`config.mk`:
```
export PLATFORM = asap7
export DESIGN_NAME = gmii_rx_fifo
export DESIGN_NICKNAME = d
export VERILOG_FILES = /design/src/rtl/gmii_rx_fifo.sv
export SDC_FILE = /design/constraint.sdc
export NUM_CORES = 1
export LEC_CHECK = 0
export BUFFER_PORTS_ARGS = -buffer_cell BUFx4_ASAP7_75t_R
export CAP_MARGIN = 20
export CELL_PAD_IN_SITES_DETAIL_PLACEMENT = 0
export CELL_PAD_IN_SITES_GLOBAL_PLACEMENT = 2
export CORE_MARGIN = 1
export CORE_UTILIZATION = 45
export CORNER = TC
export CTS_BUF_LIST = BUFx8_ASAP7_75t_R
export CTS_CLUSTER_DIAMETER = 40
export DETAILED_ROUTE_END_ITERATION = 10
export GPL_TIMING_DRIVEN = 0
export PLACE_DENSITY_LB_ADDON = 0.1
export SLEW_MARGIN = 15
export SYNTH_ARGS = -nofsm -noshare
export SYNTH_HDL_FRONTEND = slang
export SYNTH_SLANG_ARGS = --single-unit
```
`constraint.sdc`:
```
# times in ps, capacitances in fF
create_clock -name RX_CLK -period 605 [get_ports RX_CLK]
set_input_delay 60.5 -clock RX_CLK [delete_from_list [all_inputs] [get_ports RX_CLK]]
set_output_delay 60.5 -clock RX_CLK [all_outputs]
set_load 5 [all_outputs]
```
`src/rtl/gmii_rx_fifo.sv`:
```
// Synchronous show-ahead byte FIFO; the head byte is visible on rd_data while not empty.
module gmii_rx_fifo #(
   parameter int unsigned FIFO_DEPTH = 16
) (
   input  logic                          RX_CLK,
   input  logic                          mr_main_reset,
   input  logic                          wr_en,
   input  logic [7:0]                    wr_data,
   input  logic                          rd_en,
   output logic [7:0]                    rd_data,
   output logic                          full,
   output logic                          empty,
   output logic [$clog2(FIFO_DEPTH):0]   count
);

   localparam int unsigned AW = $clog2(FIFO_DEPTH);

   logic [7:0]    mem [FIFO_DEPTH];
   logic [AW-1:0] wr_ptr;
   logic [AW-1:0] rd_ptr;
   logic          do_rd;
   logic          do_wr;

   assign empty   = (count == '0);
   assign full    = (count == (AW + 1)'(FIFO_DEPTH));
   assign do_rd   = rd_en && !empty;
   // A write into a full FIFO is still accepted when the head is popped in the same cycle.
   assign do_wr   = wr_en && (!full || do_rd);
   assign rd_data = empty ? 8'h00 : mem[rd_ptr];

   always_ff @(posedge RX_CLK) begin
      if (mr_main_reset && do_wr) begin
         mem[wr_ptr] <= wr_data;
      end
   end

   always_ff @(posedge RX_CLK) begin
      if (!mr_main_reset) begin
         wr_ptr <= '0;
         rd_ptr <= '0;
         count  <= '0;
      end else begin
         if (do_wr) wr_ptr <= wr_ptr + 1'b1;
         if (do_rd) rd_ptr <= rd_ptr + 1'b1;
         case ({do_wr, do_rd})
            2'b10:   count <= count + 1'b1;
            2'b01:   count <= count - 1'b1;
            default: count <= count;
         endcase
      end
   end

endmodule

```
# Word level (Yosys, flattened, before mapping)
# Memory sizes are Yosys's and may differ from the RTL's. A register that Yosys moved wholly into a read port is not among the register bits.
# Index checks and enable logic that the tools add are counted.
# totals
ff_bits,13
latchBits,0
ram_bits,128
romBits,0
in_bits,12
out_inout_bits,15
elab_cells,25
mem_count,1
# op_classes
addsub,4
mul,0
div_mod_pow,0
magnitude_cmp,0
eq_ne,3
n_shift,0
muxes,6
bitwise,0
reduce_logical,8
# mem_list
memory,words,word_bits,read_ports,rd_ports_with_merged_regs,wr,line,source
mem,16,8,1,1,1,18,logic [7:0] mem [FIFO_DEPTH];
# ops
operator,n
$pmux 5 s2,1
$add 4x1->4 const B,2
$mux 4,2
$mux 8,1
$add 5x1->5 const B,1
$eq 5x5->1 const B,1
$logic_not 5->1,1
$sub 5x1->5 const B,1
$logic_and 1x1->1,3
$eq 2x1->1 const B,1
$eq 2x2->1 const B,1
$logic_not 1->1,2
$mux 1,2
$reduce_bool 2->1,1
$logic_or 1x1->1,1

# Depth between registers and ports, before layout
# logic_depth
ltp_word,8
mapped_depth,13
mapped_depth_nobuf,12

# Least setup slack after synthesis
# OpenSTA, ideal clock, no wires.
# synth_timing
kind,register -> register
startpoint,register count[0]
endpoint,register count[3]
arrival_time_ps,386.7
slack_ps,200.7
stages_incl_launch_ff,14
path_buffers,1
synth_period_minus_slack_ps,404.3
path_cell_list,DFFHQNx1 -> AND4x1 -> BUFx6f -> NAND2x2 -> INVx5 -> NOR3x2 -> FAx1 -> INVx1 -> FAx1 -> INVx1 -> OR4x1 -> OA211x2 -> XNOR2x1 -> AND2x2
# synth_between
elab_chain_len,7
word_cells_on_any_way,13
cone_classes,add/sub: 2; eq/ne: 3; mux: 1; reduce/logical: 7
# synth_lines
item,line,source
from (decl),13,output logic [$clog2(FIFO_DEPTH):0] count
from (signal assigned),46,2'b10: count <= count + 1'b1;
from (signal assigned),47,2'b01: count <= count - 1'b1;
from (signal assigned),48,default: count <= count;
$logic_not 5->1 *,24,assign empty = (count == '0);
via empty,12,"output logic empty,"
$logic_not 1->1 *,26,assign do_rd = rd_en && !empty;
$logic_and 1x1->1 *,26,
$logic_or 1x1->1,28,assign do_wr = wr_en && (!full || do_rd);
$logic_and 1x1->1,28,
$eq 2x1->1 or $eq 2x2->1 (tied branches),45,"case ({do_wr, do_rd})"
$pmux 5 s2 or $reduce_bool 2->1 (tied branches),--,
# Mark *: on every way through the listed nets, which the timed path passes. The rest lies on a longest branch.
# A chain may end at the register's enable or synchronous reset.

==> qor.yml <==
status: "complete, no violations"
power_frac_clock: 0.226
final_cells: 985
synthTopCellsByArea: "DFFHQNx1 (41%), AO21x1 (9.9%), NAND2x1 (8.8%)"
drt-pass1-iter-count: 4
wl_m2_um: 1020
drive_gt1_frac: 0.267
synth_cells: 827
synth_top_cell_by_area: "DFFHQNx1"
syn_nets: 841
synth_seq_cells: 145
dieArea_um2: 292
numCtsBuffers: 17
vias: 7282
yosysUniqueCellTypes: 27
tns_ps: 0
final.period_utilization: 0.713
cts_tree: "done"
clk-insertion-delay-late_ps: 63
maxSlewViolCount: 0
switching_share: 0.342
intPower_mw: 0.658
cts-resized-gates: 0
clock-sinks: 145
worstPathArrival_ps: 371
synthTopCellsByCount: "DFFHQNx1 (145), AO21x1 (116), NAND2x1 (103)"
drc: 0
fin_total_pwr_mw: 0.999
clk_path_buf_depth: 2
wire_per_inst_um: 2.52
dp_hpwl_um: 1790
max_freq_mhz: 2320
rsz0062_at_grt: "no"
cp_top_family: "buffers and inverters"
worst-path-max-fanout: 10
post-synth-top-count-cell: "DFFHQNx1"
postLayoutSetupSlackWorst_ps: 174
wl_m3_um: 1230
synth_area_per_cell_um2: 0.124
final_hold_viol_count: 0
fill_cells: 1243
cp-end-kind: "output port"
syn_area_um2: 103
ys.warnings.count: 1
vias_per_cell: 7.39
hp-class: "input pin to flop"
setup_viol: 0
rows: 55
track_usage: 0.106
cts_hold_buf: 0
num_antenna_cells: 0
layout.nets: 877
die_h_um: 17.1
root_buffer: "BUFx8"
p_sw_mw: 0.342
gp_congestion: 0.596
worst_pin_slew_ps: 72.2
core-area_um2: 224
detail-route-antenna-nets: 0
fin_crit_ps: 431
slowest_stage: "DFFHQNx1"
slew_headroom: 0.774
crit_chain: "BUFx2 -> BUFx2 -> NAND2x1 -> OA211x2 -> AO21x1 -> OA21x2 -> AO21x1 -> BUFx4"
grt_pass1_wl_um: 3680
dr_wl_m4_um: 191
dp.cells: 954
dp_slack_ps: 184
initial_core_util: 0.459
vdd_drop_max_v: 0.00452
combPwrFrac: 0.397
max-cap-violations: 0
postCtsSetupBuffers: 0
p_leak_nw: 106
ys_seq_area_frac: 0.412
yosys_most_used_dff: "DFFHQNx1"
power.density_nw_per_um2: 8940
ioPinCount: 27
seq_area_um2: 42.3
clk_pin_slew_ps: 17
synthArstFlopShare: 0
post-route-util: 0.500
cp_slowest_stage_delay_ps: 54
grt_pass1_vias: 6426
multi_input_area_um2: 50.0
seq_power_share: 0.377
cp.required_ps: 545
grt_max_degree: 17
startpoint_type: "flop"
overflow: 0
portBuffers: 17
path_buf_inv: 3
drt-total-wl_um: 2480
skew_ps: 4.33
die_w_um: 17.1
htreeDepth: 4
crit_type: "flop to output port"
area_delta_synth_final_pct: 8.94
synth.top_cell.area_share: 0.412
drtIter0Drc: 101
state kept, by name (all words and copies together), names as in the netlist, named ones only:
register  cells
wr_ptr        4
count         5
rd_ptr        4
mem         128
worst paths after layout:
| check | start | cells after the start | endpoint | slack, ps |
|---|---|---|---|---|
| setup / recovery | flop | 8 | rd_data[6] | 174 |
| hold / removal | mr_main_reset | 2 | flop | 22 |
| setup reg to reg | count[0] | 13 | count[3] | 187 |
| hold reg to reg | mem[10][3] | 1 | mem[10][3] | 52 |
worst reg2reg max path: cells and delay by family, from the launching register on:
| family | cells | stage delay, ps |
|---|---|---|
| AO/OA/AOI/OAI | 1 | 38 |
| adder cells (fa/ha/maj) | 2 | 73 |
| flip-flops | 1 | 64 |
| AND/OR/NAND/NOR | 5 | 139 |
| XOR/XNOR | 1 | 13 |
| buffers and inverters | 4 | 81 |
placed cells by master (no fill, tap or decap), types with 6 or more instances in the layout:
cell,count
DFFHQNx1,145
AO21x1,116
NAND2x1,103
NOR2x1,83
INVx1,79
OA211x2,60
BUFx2,46
OR3x1,31
OA21x2,30
AND4x1,28
AND3x1,25
BUFx3,24
OAI21x1,19
BUFx8,18
BUFx4,17
AND2x2,6
OR4x1,6
INVx3,6
per-stage QoR:
stage                     hold WS [ps]  area [um2]
final                             22.4         112
after global routing              19.9         112
after CTS                         20.8         112
after detailed placement          51.9         108
after global placement            51.7         108
after floorplan                   50.3         103
power groups by stage:
| stage | combinational [mW] | sequential (mW) | clock [mW] |
|---|---|---|---|
| final | 0.397 | 0.377 | 0.226 |
| after CTS | 0.396 | 0.377 | 0.226 |
| after floorplan | 0.317 | 0.383 | 0 |
| after global routing | 0.411 | 0.379 | 0.235 |
| after global placement | 0.393 | 0.387 | 0 |
| after detailed placement | 0.394 | 0.387 | 0 |
cell families after synthesis:
group           after synthesis  synth area share
compound gates              225             0.219
xor+xnor                      3           0.00497
fa+ha+maj                     2           0.00398
buf+inv                     160             0.101
flops                       145             0.412
simple gates                292             0.260
cell type report:
| cell class | count | share of cell area |
|---|---|---|
| timing repair buffer | 17 | 0.0155 |
| buffer | 80 | 0.0605 |
| tap | 110 | 0.0287 |
| clock buffer | 18 | 0.0282 |
| multi-input combinational | 522 | 0.447 |
| sequential | 145 | 0.378 |
| inverter | 80 | 0.0318 |
| clock inverter | 13 | 0.00965 |
per-layer routing:
layer | track usage | up-vias | part of all wire
M6 | 0 | 0 | 0
M2 | 0.254 | 4063 | 0.41
M4 | 0.0220 | 33 | 0.077
M7 | 0 | - | 0
M3 | 0.215 | 377 | 0.49
M1 | - | 2809 | -
M5 | 0.0211 | 0 | 0.015
Power figures use the tool's default switching activity.
